$ cat src/rtl/ring_tap_pkg.sv
// Shared constants for the ring tap: packet control codes, word field positions
// and one-hot state encoding.
package ring_tap_pkg;

  localparam int PCC_W      = 2;
  localparam logic [PCC_W-1:0] PCC_DATA   = 2'd0;
  localparam logic [PCC_W-1:0] PCC_SOP    = 2'd1;
  localparam logic [PCC_W-1:0] PCC_EOP    = 2'd2;
  localparam logic [PCC_W-1:0] PCC_BADEOP = 2'd3;

  localparam int DEF_PDP_SZ = 64;
  localparam int DEF_RDP_SZ = DEF_PDP_SZ + 1;
  localparam int PVEC_BIT   = DEF_RDP_SZ - 1;
  localparam int PCC_LSB    = DEF_PDP_SZ - PCC_W;

  localparam int ST_IDLE  = 0;
  localparam int ST_TDATA = 1;
  localparam int ST_TDROP = 2;
  localparam int ST_RFWD  = 3;
  localparam int ST_RCOPY = 4;
  localparam int ST_RSINK = 5;

  typedef enum logic [5:0] {
    S_IDLE  = 6'(1 << ST_IDLE),
    S_TDATA = 6'(1 << ST_TDATA),
    S_TDROP = 6'(1 << ST_TDROP),
    S_RFWD  = 6'(1 << ST_RFWD),
    S_RCOPY = 6'(1 << ST_RCOPY),
    S_RSINK = 6'(1 << ST_RSINK)
  } state_t;

  function automatic logic is_end_pcc(input logic [PCC_W-1:0] pcc);
    return (pcc == PCC_EOP) || (pcc == PCC_BADEOP);
  endfunction

endpackage

$ cat src/rtl/ring_tap_fair_fsm_stats.sv
// Packet statistics for the ring tap: three free-running wrapping counters.
module ring_tap_stats #(
  parameter int CNT_W = 16
) (
  input  logic             clk,
  input  logic             reset,
  input  logic             tx_inc,
  input  logic             rx_inc,
  input  logic             drop_inc,
  output logic [CNT_W-1:0] tx_pkt_cnt,
  output logic [CNT_W-1:0] rx_pkt_cnt,
  output logic [CNT_W-1:0] drop_cnt
);

  always_ff @(posedge clk or posedge reset) begin
    if (reset) begin
      tx_pkt_cnt <= '0;
      rx_pkt_cnt <= '0;
      drop_cnt   <= '0;
    end else begin
      if (tx_inc)   tx_pkt_cnt <= tx_pkt_cnt + 1'b1;
      if (rx_inc)   rx_pkt_cnt <= rx_pkt_cnt + 1'b1;
      if (drop_inc) drop_cnt   <= drop_cnt + 1'b1;
    end
  end

endmodule

$ cat src/rtl/ring_tap_fair_fsm.sv
// Ring tap: injects local packets onto the ring, forwards/copies/sinks ring
// packets by destination vector, and bounds local bursts while ring traffic waits.
module ring_tap_fair_fsm
  import ring_tap_pkg::*;
#(
  parameter int RDP_SZ    = 65,
  parameter int PDP_SZ    = 64,
  parameter int NUM_PORTS = 4,
  parameter int PORTNUM   = 0,
  parameter int FAIR_LIM  = 4,
  parameter int CNT_W     = 16
) (
  input  logic                 clk,
  input  logic                 reset,
  input  logic                 lfli_srdy,
  input  logic [NUM_PORTS-1:0] lfli_data,
  output logic                 lfli_drdy,
  input  logic                 lprx_srdy,
  input  logic [PDP_SZ-1:0]    lprx_data,
  output logic                 lprx_drdy,
  output logic                 lptx_srdy,
  output logic [PDP_SZ-1:0]    lptx_data,
  input  logic                 lptx_drdy,
  input  logic                 lri_srdy,
  input  logic [RDP_SZ-1:0]    lri_data,
  output logic                 lri_drdy,
  output logic                 lro_srdy,
  output logic [RDP_SZ-1:0]    lro_data,
  input  logic                 lro_drdy,
  output logic                 rarb_req,
  input  logic                 rarb_ack,
  output logic [CNT_W-1:0]     tx_pkt_cnt,
  output logic [CNT_W-1:0]     rx_pkt_cnt,
  output logic [CNT_W-1:0]     drop_cnt,
  output logic                 fair_hold
);

  localparam logic [NUM_PORTS-1:0] OWN_BIT = NUM_PORTS'(1) << PORTNUM;

  state_t               state, state_n;
  logic [7:0]           fair_cnt, fair_n;
  logic [NUM_PORTS-1:0] lvec, rvec;
  logic                 local_pend, local_go;
  logic                 lprx_end, lri_end;
  logic                 tx_inc, rx_inc, drop_inc;

  assign lvec       = lfli_data & ~OWN_BIT;
  assign rvec       = lri_data[NUM_PORTS-1:0] & ~OWN_BIT;
  assign local_pend = lfli_srdy & lprx_srdy;
  assign fair_hold  = (fair_cnt == 8'(FAIR_LIM));
  assign local_go   = local_pend & rarb_ack & ~fair_hold;
  assign lprx_end   = is_end_pcc(lprx_data[PDP_SZ-1 -: PCC_W]);
  assign lri_end    = is_end_pcc(lri_data[PDP_SZ-1 -: PCC_W]);

  always_ff @(posedge clk or posedge reset) begin
    if (reset) begin
      state    <= S_IDLE;
      fair_cnt <= '0;
    end else begin
      state    <= state_n;
      fair_cnt <= fair_n;
    end
  end

  // Handshake outputs are gated by reset so they drop the instant it asserts.
  always_comb begin
    state_n   = state;
    fair_n    = fair_cnt;
    lfli_drdy = 1'b0;
    lprx_drdy = 1'b0;
    lptx_srdy = 1'b0;
    lri_drdy  = 1'b0;
    lro_srdy  = 1'b0;
    rarb_req  = 1'b0;
    lro_data  = lri_data;
    lptx_data = lri_data[PDP_SZ-1:0];
    tx_inc    = 1'b0;
    rx_inc    = 1'b0;
    drop_inc  = 1'b0;
    if (!reset) begin
      case (state)
        S_IDLE: begin
          rarb_req = local_pend & ~fair_hold;
          if (local_go) begin
            if (lvec == '0) begin
              lfli_drdy = 1'b1;
              state_n   = S_TDROP;
              fair_n    = lri_srdy ? fair_cnt + 8'd1 : '0;
            end else begin
              lro_data                  = '0;
              lro_data[RDP_SZ-1]        = 1'b1;
              lro_data[NUM_PORTS-1:0]   = lvec;
              if (lro_drdy) begin
                lro_srdy  = 1'b1;
                lfli_drdy = 1'b1;
                state_n   = S_TDATA;
                fair_n    = lri_srdy ? fair_cnt + 8'd1 : '0;
              end
            end
          end else if (lri_srdy) begin
            if (!lri_data[PORTNUM]) begin
              if (lro_drdy) begin
                lro_srdy = 1'b1;
                lri_drdy = 1'b1;
                state_n  = S_RFWD;
                fair_n   = '0;
              end
            end else if (rvec != '0) begin
              lro_data                = '0;
              lro_data[RDP_SZ-1]      = 1'b1;
              lro_data[NUM_PORTS-1:0] = rvec;
              if (lro_drdy) begin
                lro_srdy = 1'b1;
                lri_drdy = 1'b1;
                state_n  = S_RCOPY;
                fair_n   = '0;
              end
            end else begin
              lri_drdy = 1'b1;
              state_n  = S_RSINK;
              fair_n   = '0;
            end
          end
        end
        S_TDATA: begin
          rarb_req = 1'b1;
          lro_data = RDP_SZ'({1'b0, lprx_data});
          if (lprx_srdy && lro_drdy) begin
            lro_srdy  = 1'b1;
            lprx_drdy = 1'b1;
            if (lprx_end) begin
              state_n = S_IDLE;
              tx_inc  = 1'b1;
            end
          end
        end
        S_TDROP: begin
          lprx_drdy = 1'b1;
          if (lprx_srdy && lprx_end) begin
            state_n  = S_IDLE;
            drop_inc = 1'b1;
          end
        end
        S_RFWD: begin
          if (lri_srdy && lro_drdy) begin
            lro_srdy = 1'b1;
            lri_drdy = 1'b1;
            if (lri_end) state_n = S_IDLE;
          end
        end
        S_RSINK: begin
          if (lri_srdy && lptx_drdy) begin
            lptx_srdy = 1'b1;
            lri_drdy  = 1'b1;
            if (lri_end) begin
              state_n = S_IDLE;
              rx_inc  = 1'b1;
            end
          end
        end
        S_RCOPY: begin
          if (lri_srdy && lro_drdy && lptx_drdy) begin
            lro_srdy  = 1'b1;
            lptx_srdy = 1'b1;
            lri_drdy  = 1'b1;
            if (lri_end) begin
              state_n = S_IDLE;
              rx_inc  = 1'b1;
            end
          end
        end
        default: state_n = S_IDLE;
      endcase
    end
  end

  ring_tap_stats #(.CNT_W(CNT_W)) u_stats (
    .clk        (clk),
    .reset      (reset),
    .tx_inc     (tx_inc),
    .rx_inc     (rx_inc),
    .drop_inc   (drop_inc),
    .tx_pkt_cnt (tx_pkt_cnt),
    .rx_pkt_cnt (rx_pkt_cnt),
    .drop_cnt   (drop_cnt)
  );

endmodule

$ cat config.mk
export PLATFORM = asap7
export DESIGN_NAME = ring_tap_fair_fsm
export DESIGN_NICKNAME = d
export VERILOG_FILES = /design/src/rtl/ring_tap_pkg.sv /design/src/rtl/ring_tap_fair_fsm_stats.sv /design/src/rtl/ring_tap_fair_fsm.sv
export SDC_FILE = /design/constraint.sdc
export NUM_CORES = 1
export LEC_CHECK = 0
export BUFFER_PORTS_ARGS = -buffer_cell BUFx2_ASAP7_75t_R
export CAP_MARGIN = 20
export CELL_PAD_IN_SITES_DETAIL_PLACEMENT = 0
export CELL_PAD_IN_SITES_GLOBAL_PLACEMENT = 1
export CORE_AREA = 1 1 16.3 16.5
export CORNER = TC
export DETAILED_ROUTE_END_ITERATION = 6
export DIE_AREA = 0 0 17.3 17.5
export PLACE_DENSITY = 0.76
export SLEW_MARGIN = 20
export SYNTH_ARGS = -nofsm -noshare
export SYNTH_HDL_FRONTEND = slang
export SYNTH_SLANG_ARGS = --single-unit
$ cat constraint.sdc
# times in ps, capacitances in fF
create_clock -name clk -period 310 [get_ports clk]
set_clock_uncertainty 15 [all_clocks]
set_input_delay 46.5 -clock clk [delete_from_list [all_inputs] [get_ports clk]]
set_output_delay 46.5 -clock clk [all_outputs]
set_load 1 [all_outputs]
==> results of run 1 <==
-- routing by layer --
metal	share of wire, %	wire, µm	vias to the layer above	track usage [%]
M3	41	1000	593	15.8
M7	0	0	-	0
M1	-	-	2637	-
M6	0	0	0	0
M5	7.9	193	2	3.83
M2	36	875	3730	20.6
M4	15	357	211	5.58
-- worst paths after layout --
kind	from	endpoint	slack, ps	cells past startpoint
worst max-delay path	fair_cnt[3]$_DFFE_PP0P_	lro_data[62]	-111	8
worst min-delay path	reset	state[3]$_DFFE_PP0P_	14	4
worst max register to register	state[4]$_DFFE_PP0P_	u_stats.rx_pkt_cnt[14]$_DFFE_PP0P_	-64	9
worst min register to register	u_stats.tx_pkt_cnt[15]$_DFFE_PP0P_	u_stats.tx_pkt_cnt[15]$_DFFE_PP0P_	50	2
max in group asynchronous	reset	state[0]$_DFFE_PP1P_	179	4
min in group clk	lfli_data[2]	state[2]$_DFFE_PP0P_	28	4
-- flip-flops by register name, summed over array words and instances, names as in the netlist --
name	flops
u_stats.tx_pkt_cnt	16
fair_cnt	8
state	6
u_stats.drop_cnt	16
u_stats.rx_pkt_cnt	16
-- power by group --
part	total, mW	internal [mW]	switching, mW
clock	0.179	0.0856	0.0937
combinational	0.224	0.125	0.0989
sequential	0.168	0.162	0.00601
total	0.571	0.373	0.199
-- synth_stat cells (all sizes together) --
cell type / instances / area, µm²
NAND2: 15 / 1.31
DFFASRHQN: 62 / 23.5
AO32: 64 / 7.46
AO22: 2 / 0.262
NOR3: 2 / 0.321
INV: 69 / 3.02
NAND3: 5 / 0.802
TIEHI: 1 / 0.0437
NOR2: 11 / 0.962
OR3: 21 / 1.84
XNOR2: 39 / 6.33
AND5: 2 / 0.233
AND3: 20 / 1.75
AO221: 1 / 0.146
OR5: 18 / 2.10
AND2: 20 / 1.75
BUF: 97 / 7.22
OR2: 9 / 0.787
OAI21: 13 / 1.52
AND4: 17 / 1.74
OA31: 2 / 0.437
OR4: 16 / 1.63
AOI21: 2 / 0.233
AO222: 3 / 0.525
AO211: 1 / 0.233
AO21: 14 / 1.22
OA211: 3 / 0.350
XOR2: 1 / 0.160
OA21: 12 / 1.22
-- critical path, stage by stage, from the launching register on --
cell and delay [ps]:
DFFASRHQNx1 63, NAND2x1 11, OR5x1 58, INVx1 19, OA31x2 31, AO21x2 28, BUFx6f 28, AO32x1 32
BUFx3 19
-- per-stage QoR --
stage | setup TNS [ps] | utilization, % | cells
3_5_place_dp | -2957 | 42.4 | 1025
6_report | -8490 | 45.1 | 1064
5_1_grt | -9898 | 45.1 | 1064
3_3_place_gp | -2920 | 42.4 | 1025
4_1_cts | -8428 | 44.3 | 1052
2_1_floorplan | -2004 | - | 603
-- cell families (layout without fill, tap and decap cells) --
family / count (synthesis) / count (layout) / share of synthesized area [%]
compound gates: 117 / 117 / 19.7
xor+xnor: 40 / 40 / 9.39
buf+inv: 166 / 513 / 14.8
flops: 62 / 62 / 34.0
other cells: 1 / 62 / 0.0633
simple gates: 156 / 156 / 22.0
-- what timing repair did --
action,CTS,global route
setup buffers,10,13
hold buffers,1,0
pin swaps,27,30
endpoints found under the hold margin,4,0
cloned,1,0
endpoints found under the setup margin,113,115
gates resized for setup,83,21
-- layout make-up --
| type | instances | area (µm²) |
|---|---|---|
| Inverter | 69 | 3.11 |
| Fill cell | 1324 | 129 |
| Tie cell | 62 | 2.71 |
| Clock buffer | 12 | 1.37 |
| Clock inverter | 4 | 0.350 |
| Tap cell | 114 | 3.32 |
| Timing Repair Buffer | 428 | 35.2 |
| Sequential cell | 62 | 23.5 |
| Multi-Input combinational cell | 313 | 36.2 |
-- layout by cell type, fill, tap and decap left out, types with 11 or more instances in the layout --
master | netlist | layout
DFFASRHQNx1 | 62 | 62
OR3x1 | 21 | 20
INVx1 | 69 | 65
TIEHIx1 | 1 | 62
NOR2x1 | 11 | 11
OR5x1 | 18 | 17
AND2x2 | 20 | 18
OR4x1 | 16 | 16
BUFx2 | 91 | 256
OA21x2 | 12 | 12
XNOR2x2 | 34 | 34
AO21x1 | 14 | 13
NAND2x1 | 15 | 13
AO32x1 | 64 | 64
BUFx3 | 5 | 148
AND4x1 | 17 | 13
OAI21x1 | 13 | 13
BUFx6f | 1 | 24
AND3x1 | 20 | 17
==> flow_summary.toml, run 1 <==
[status]
outcome = "finished, violations left"
violations = "setup timing"

[floorplan]
core_region_area_um2 = 234
die-area_um2 = 303
pin_count = 325
fp.dieH_um = 17.5
start_util_pct = 29.5
die_w_um = 17.3
fp-row-count = 57

[layout]
syn_to_final_growth_pct = 53.1
final_area_um2 = 106
diodes = 0
final_layout_size_suffix_gt1_share_pct = 57.6
layout.nets = 1086

[yosys]
yosysWarnings = 1
syn-instance-count = 542
synth_area_per_cell_um2 = 0.128
ys_types = 32
syn_area_um2 = 69.1
synth-seq-cells = 62
ys_seq_area_share_pct = 34.0

[grt]
grt_pass1_wl_um = 3530
grt_max_degree = 63
track_usage_pct = 9.21
grt_pass1_vias = 6653
overflow = 0

[timing]
finalSetupViolations = 121
timing.final.ws_setup_ps = -111
slew-limit-headroom_pct = 52.8
hold_viol = 0
tightest_slew_ps = 151
min_period_over_period_pct = 136
period_needed_ps = 421
fin_hold_ws_ps = 14.3
fmax_ghz = 2.38
rsz0062_at_grt = "yes"
drv_slew = 0

[critical_path]
worstSetupPathType = "reg -> out"
cp_max_fo = 26
crit_path_start_kind = "flip-flop"
critPathArrivalTime_ps = 359
crit_path_end_kind = "output pin"
cp.required_ps = 249

[drt]
drtPass1Iterations = 5
via_count = 7173
ant_nets = 0
post_drt_wl_per_cell_um = 2.28
first_iter_violations = 158
drt_wl_total_um = 2430
drc = 0
via_per_inst = 6.74

[place]
pre_cts_ws_ps = -40.8
io_buffers = 323
dpl.hpwl_um = 2000
placed_cell_area_um2 = 99.5
place.gp.congestion = 0.592

[clocking]
cts_tree = "built"
h-tree-depth = 3
ctsLongestPathBuffers = 2
cts-buffers-inserted = 9
clk_pin_slew_ps = 22
clk-insertion-delay-late_ps = 63
cts.sinks = 62
root_buffer = "BUFx4"

[power]
p_total_mw = 0.571
ir_drop_uv = 2200
powerDensity_nw_per_um2 = 5400
power_leakage_nw = 98.1

[worst_hold_path]
hold_path.class = "in -> async"

[run]
cap_violations = 0
No activity file was read; power rests on OpenSTA's default activity.
==> inputs of run 2 (changes only) <==
==> constraint.sdc (replaced) <==
# times in ps, capacitances in fF
create_clock -name clk -period 310 [get_ports clk]
set_clock_uncertainty 15 [all_clocks]
set_input_delay 31 -clock clk [delete_from_list [all_inputs] [get_ports clk]]
set_output_delay 31 -clock clk [all_outputs]
set_load 1 [all_outputs]
==> run 2 against run 1 <==
Against the previous run:
- the flow still finishes with violations (setup timing)
- non-clock buffer count is 6 lower
- final cell count is 0.66% lower
- total power is 3.7% lower
- sequential share of layout area is 0.13 points higher
==> flow_summary.toml, run 2 (same netlist as run 1, synthesis figures left out) <==
[power]
p_int_mw = 0.362
combinationalPowerShare_pct = 39.2
p_total_mw = 0.550
seqPwrFrac_pct = 30.5
power_leakage_nw = 98.6
powerDensity_nw_per_um2 = 5230
power.switching_mw = 0.188
ir_drop_uv = 2720
sw_frac_of_total_pct = 34.2
power_frac_clock_pct = 30.3

[layout]
diodes = 0
layout_commonest_cell = "BUFx2"
layout.nets = 1080
layout_common_cells = "253 x BUFx2, 143 x BUFx3, 67 x INVx1"
utilization_pct = 44.9
finalNonFillerCells = 1057
final_layout_size_suffix_gt1_share_pct = 57.2
reg_top3 = "u_stats.drop_cnt: 16 flops, u_stats.rx_pkt_cnt: 16 flops, u_stats.tx_pkt_cnt: 16 flops"
syn_to_final_growth_pct = 52.2

[critical_path]
cp_max_fo = 22
path_cells = "NAND2x1 -> OR5x1 -> BUFx3 -> AO211x2 -> AO21x2 -> BUFx6f -> AO32x1 -> BUFx3"
cpPeakStageDelay_ps = 64
crit_path_start_kind = "flip-flop"
critPathArrivalTime_ps = 363
critPathBufInv = 3
crit_family = "compound AO/OA/AOI/OAI gates"
worstSetupPathType = "reg -> out"
cp.required_ps = 264
crit_path_end_kind = "output pin"
cpMaxStageDelayCell = "DFFASRHQNx1"
cp_common_cell = "BUFx3"

[clocking]
cts-buffers-inserted = 9
h-tree-depth = 3
cts_tree = "built"
ctsHoldBuffers = 0
root_buffer = "BUFx4"
clk-insertion-delay-late_ps = 63
clk_pin_slew_ps = 21
ctsLongestPathBuffers = 2
cts.sinks = 62

[grt]
grt_pass1_vias = 6655
grt_max_degree = 85
overflow = 0
grt_pass1_wl_um = 3460
track_usage_pct = 8.87

[timing]
timing.final.ws_setup_ps = -98.6
fmax_ghz = 2.45
drv_slew = 0
rsz0062_at_grt = "yes"
tightest_slew_ps = 131
fin_hold_ws_ps = 1.93
hold_viol = 0
slew-limit-headroom_pct = 59.0
period_needed_ps = 409
finalSetupViolations = 108
min_period_over_period_pct = 132

[drt]
via_count = 7167
ant_nets = 0
via_per_inst = 6.78
drtPass1Iterations = 4
post_drt_wl_per_cell_um = 2.23
drt_wl_total_um = 2350
first_iter_violations = 216
drc = 0

[floorplan]
die-area_um2 = 303
core_region_area_um2 = 234
fp.dieH_um = 17.5
fp-row-count = 57
pin_count = 325
die_w_um = 17.3
start_util_pct = 29.5

[place]
pre_cts_ws_ps = -35.6
placedCellCount = 1020
dpl.hpwl_um = 1920
io_buffers = 323
place.gp.congestion = 0.571

[status]
violations = "setup timing"
outcome = "finished, violations left"

[worst_hold_path]
hold_path.class = "in -> async"

[run]
cap_violations = 0
run 2: layer usage:
layer | routed length (µm) | up-vias | global-route usage (%)
M7 | 0 | - | 0
M3 | 996 | 639 | 15.9
M5 | 182 | 0 | 3.40
M1 | - | 2625 | -
M6 | 0 | 0 | 0
M4 | 294 | 213 | 4.07
M2 | 878 | 3690 | 20.5
run 2: worst reg2reg max path, stage delays in order (launching register included):
cell,delay (ps)
DFFASRHQNx1,64
BUFx3,28
BUFx6f,19
OR5x1,52
BUFx3,26
BUFx6f,18
BUFx6f,16
OR4x1,37
OR3x1,35
XNOR2x2,31
run 2: through the flow:
stage | TNS [ps] | cell area, µm²
CTS | -7490 | 104
finish | -7415 | 105
global route | -8631 | 105
global placement | -2116 | 98.6
floorplan | -1351 | 72.3
detailed placement | -2300 | 98.6
run 2: power by group through the flow:
stage	logic [mW]	clock network [mW]	registers, mW
after floorplan	0.107	0	0.174
after global placement	0.196	0	0.172
after detailed placement	0.195	0	0.173
after CTS	0.211	0.172	0.168
after global routing	0.225	0.178	0.168
final	0.216	0.167	0.168
run 2: path summary, 6_finish.rpt:
| kind | start | end | slack [ps] | cells past startpoint |
|---|---|---|---|---|
| hold / removal | reset | u_stats.rx_pkt_cnt[0]$_DFFE_PP0P_ | 2 | 3 |
| min in group clk | lri_data[0] | state[4]$_DFFE_PP0P_ | 6 | 3 |
| hold reg to reg | u_stats.tx_pkt_cnt[15]$_DFFE_PP0P_ | u_stats.tx_pkt_cnt[15]$_DFFE_PP0P_ | 52 | 2 |
| max in group asynchronous | reset | state[0]$_DFFE_PP1P_ | 214 | 3 |
| setup reg to reg | state[1]$_DFFE_PP0P_ | u_stats.tx_pkt_cnt[4]$_DFFE_PP0P_ | -48 | 9 |
| setup / recovery | fair_cnt[3]$_DFFE_PP0P_ | lro_data[8] | -99 | 8 |
run 2: final cells by class:
cell class                 instances  area, µm²
clock buffer                      12       1.34
clock inverter                     3      0.233
fill                            1323        129
inverter                          69       3.06
multi-input combinational        313       36.1
sequential                        62       23.5
tap                              114       3.32
tie                               62       2.71
timing repair buffer             422       34.9
run 2: repair_timing:
item                                    4_1_cts  5_1_grt
gates resized for setup                      86       31
gates cloned                                  1        1
endpoints found under the setup margin      110      122
setup buffers                                18        2
pin swaps                                    59       29
==> inputs of run 3 (changes only) <==
==> constraint.sdc (replaced) <==
# times in ps, capacitances in fF
create_clock -name clk -period 310 [get_ports clk]
set_clock_uncertainty 15 [all_clocks]
set_input_delay 15.5 -clock clk [delete_from_list [all_inputs] [get_ports clk]]
set_output_delay 15.5 -clock clk [all_outputs]
set_load 1 [all_outputs]
==> run 3 against run 2 <==
Against the previous run:
- the flow still finishes with violations (setup timing)
- clock power rose by 8%
- largest power group unchanged
- die area unchanged
- flip-flop and latch count is the same
- cell area rose by 1.9%
- register-to-register slack worse by 4 ps
- count of clock-buffer cells in the layout increased by 1
- critical path type unchanged
- maximum frequency up 3.9%
- critical endpoint is now lro_data[4]
==> flow_summary.toml, run 3 (same netlist as run 1, synthesis figures left out) <==
[drt]
drtPass1Iterations = 5
drc = 0
first_iter_violations = 137
wl_m3_um = 1040
ant_nets = 0
via_per_inst = 6.79
wl_m4_um = 295
via_count = 7263
drt_wl_total_um = 2410
post_drt_wl_per_cell_um = 2.26
wl_m2_um = 877

[layout]
multiInputGateArea_um2 = 36.5
layout.nets = 1093
utilization_pct = 45.7
layout_common_cells = "266 x BUFx2, 137 x BUFx3, 65 x INVx1"
final_area_um2 = 107
final_layout_size_suffix_gt1_share_pct = 58.2
layout_commonest_cell = "BUFx2"
ff_latch_area_um2 = 23.5
diodes = 0
reg_top3 = "u_stats.drop_cnt: 16 flops, u_stats.rx_pkt_cnt: 16 flops, u_stats.tx_pkt_cnt: 16 flops"
syn_to_final_growth_pct = 55.1
nFillCells = 1275

[critical_path]
crit_path_end_kind = "output pin"
timing.rr.start = "state[2]$_DFFE_PP0P_"
cp.required_ps = 280
r2r-end = "u_stats.rx_pkt_cnt[14]$_DFFE_PP0P_"
r2r_cells = 9
worstSetupPathType = "reg -> out"
reg2reg_slack_ps = -52
critPathArrivalTime_ps = 363
crit_path_start_kind = "flip-flop"
cp_max_fo = 40

[timing]
hold_viol = 0
period_needed_ps = 393
rsz0062_at_grt = "yes"
min_period_over_period_pct = 127
finalSetupViolations = 124
slew-limit-headroom_pct = 41.8
drv_slew = 0
timing.final.ws_setup_ps = -83.2
fin_hold_ws_ps = 4.68
tightest_slew_ps = 186
fmax_ghz = 2.54

[power]
power_leakage_nw = 102
combinationalPowerShare_pct = 38.9
p_total_mw = 0.572
power.switching_mw = 0.190
power_frac_clock_pct = 31.7
powerDensity_nw_per_um2 = 5330
sw_frac_of_total_pct = 33.3
ir_drop_uv = 2140
p_int_mw = 0.381
seqPwrFrac_pct = 29.4

[run]
cap_violations = 0

[place]
placed_cell_area_um2 = 98.2
dpl.hpwl_um = 1920
io_buffers = 323
place.gp.congestion = 0.577
pre_cts_ws_ps = -33.2

[clocking]
cts.sinks = 62
cts_tree = "built"
ctsLongestPathBuffers = 2
clk_pin_slew_ps = 21
root_buffer = "BUFx4"
h-tree-depth = 3
clk-insertion-delay-late_ps = 62
cts-buffers-inserted = 9

[floorplan]
die-area_um2 = 303
pin_count = 325
fp-row-count = 57
die_w_um = 17.3
core_region_area_um2 = 234
fp.dieH_um = 17.5
start_util_pct = 29.5

[status]
outcome = "finished, violations left"
violations = "setup timing"

[worst_hold_path]
hold_path.class = "in -> async"

[grt]
grt_max_degree = 98
grt_pass1_wl_um = 3520
track_usage_pct = 9.12
overflow = 0
grt_pass1_vias = 6782
-- run 3: changes by cell type in the layout (fill, tap and decap cells not counted), moves of 2 or more --
cell / change
BUFx3: -6
NAND2x2: +2
INVx1: -2
NAND2x1: -2
BUFx6f: +5
BUFx10: +2
AND3x4: +2
BUFx2: +13
-- run 3: worst max path at each step --
stage / depth (start not counted) / startpoint / endpoint
after CTS: 8 / fair_cnt[1]$_DFFE_PP0P_ / lro_data[4]
after global placement: 7 / state[5]$_DFFE_PP0P_ / u_stats.rx_pkt_cnt[14]$_DFFE_PP0P_
after detailed placement: 7 / state[5]$_DFFE_PP0P_ / u_stats.rx_pkt_cnt[14]$_DFFE_PP0P_
after global routing: 8 / fair_cnt[5]$_DFFE_PP0P_ / lro_data[63]
after floorplan: 6 / u_stats.tx_pkt_cnt[3]$_DFFE_PP0P_ / u_stats.tx_pkt_cnt[15]$_DFFE_PP0P_
final: 8 / fair_cnt[3]$_DFFE_PP0P_ / lro_data[4]
-- run 3: per-layer routing --
layer / vias up / share of wire [%] / track usage, %
M3: 613 / 43 / 16.5
M6: 0 / 0 / 0
M2: 3778 / 36 / 20.5
M5: 0 / 8.1 / 3.78
M1: 2649 / - / -
M7: - / 0 / 0
M4: 223 / 12 / 4.38
-- run 3: worst max-delay path, cell delays in order (launching register included) --
cell,delay (ps)
DFFASRHQNx1,64
NAND2x1,12
OR5x1,60
INVx1,20
OA31x2,31
AO21x2,28
BUFx12f,24
AO32x1,32
BUFx3,20
-- run 3: per-stage QoR --
step,setup TNS [ps],std cells
after floorplan,-266,603
after global placement,-1489,1014
after detailed placement,-1474,1014
after CTS,-6381,1064
after global routing,-7999,1070
final,-6369,1070
-- run 3: what timing repair did --
action | CTS | global route
cloned | 3 | 0
hold buffers | 9 | 0
gates resized for setup | 105 | 26
pin swaps | 38 | 63
endpoints found under the hold margin | 68 | 0
setup buffers | 24 | 8
setup endpoints to repair | 113 | 126
-- run 3: cell type report --
type,instances,area share [%]
multi-input cells,313,34.1
repair buffers,435,33.8
flip-flops and latches,62,21.9
well taps,114,3.10
inverters,69,2.92
tie cells,62,2.53
clock buffers,13,1.47
clock inverters,2,0.150
-- run 3: power by group through the flow --
| stage | Clock [mW] | Combinational, mW | Sequential, mW |
|---|---|---|---|
| finish | 0.181 | 0.223 | 0.168 |
| global route | 0.193 | 0.232 | 0.168 |
| CTS | 0.185 | 0.218 | 0.168 |
| detailed placement | 0 | 0.194 | 0.173 |
| global placement | 0 | 0.194 | 0.173 |
| floorplan | 0 | 0.104 | 0.174 |
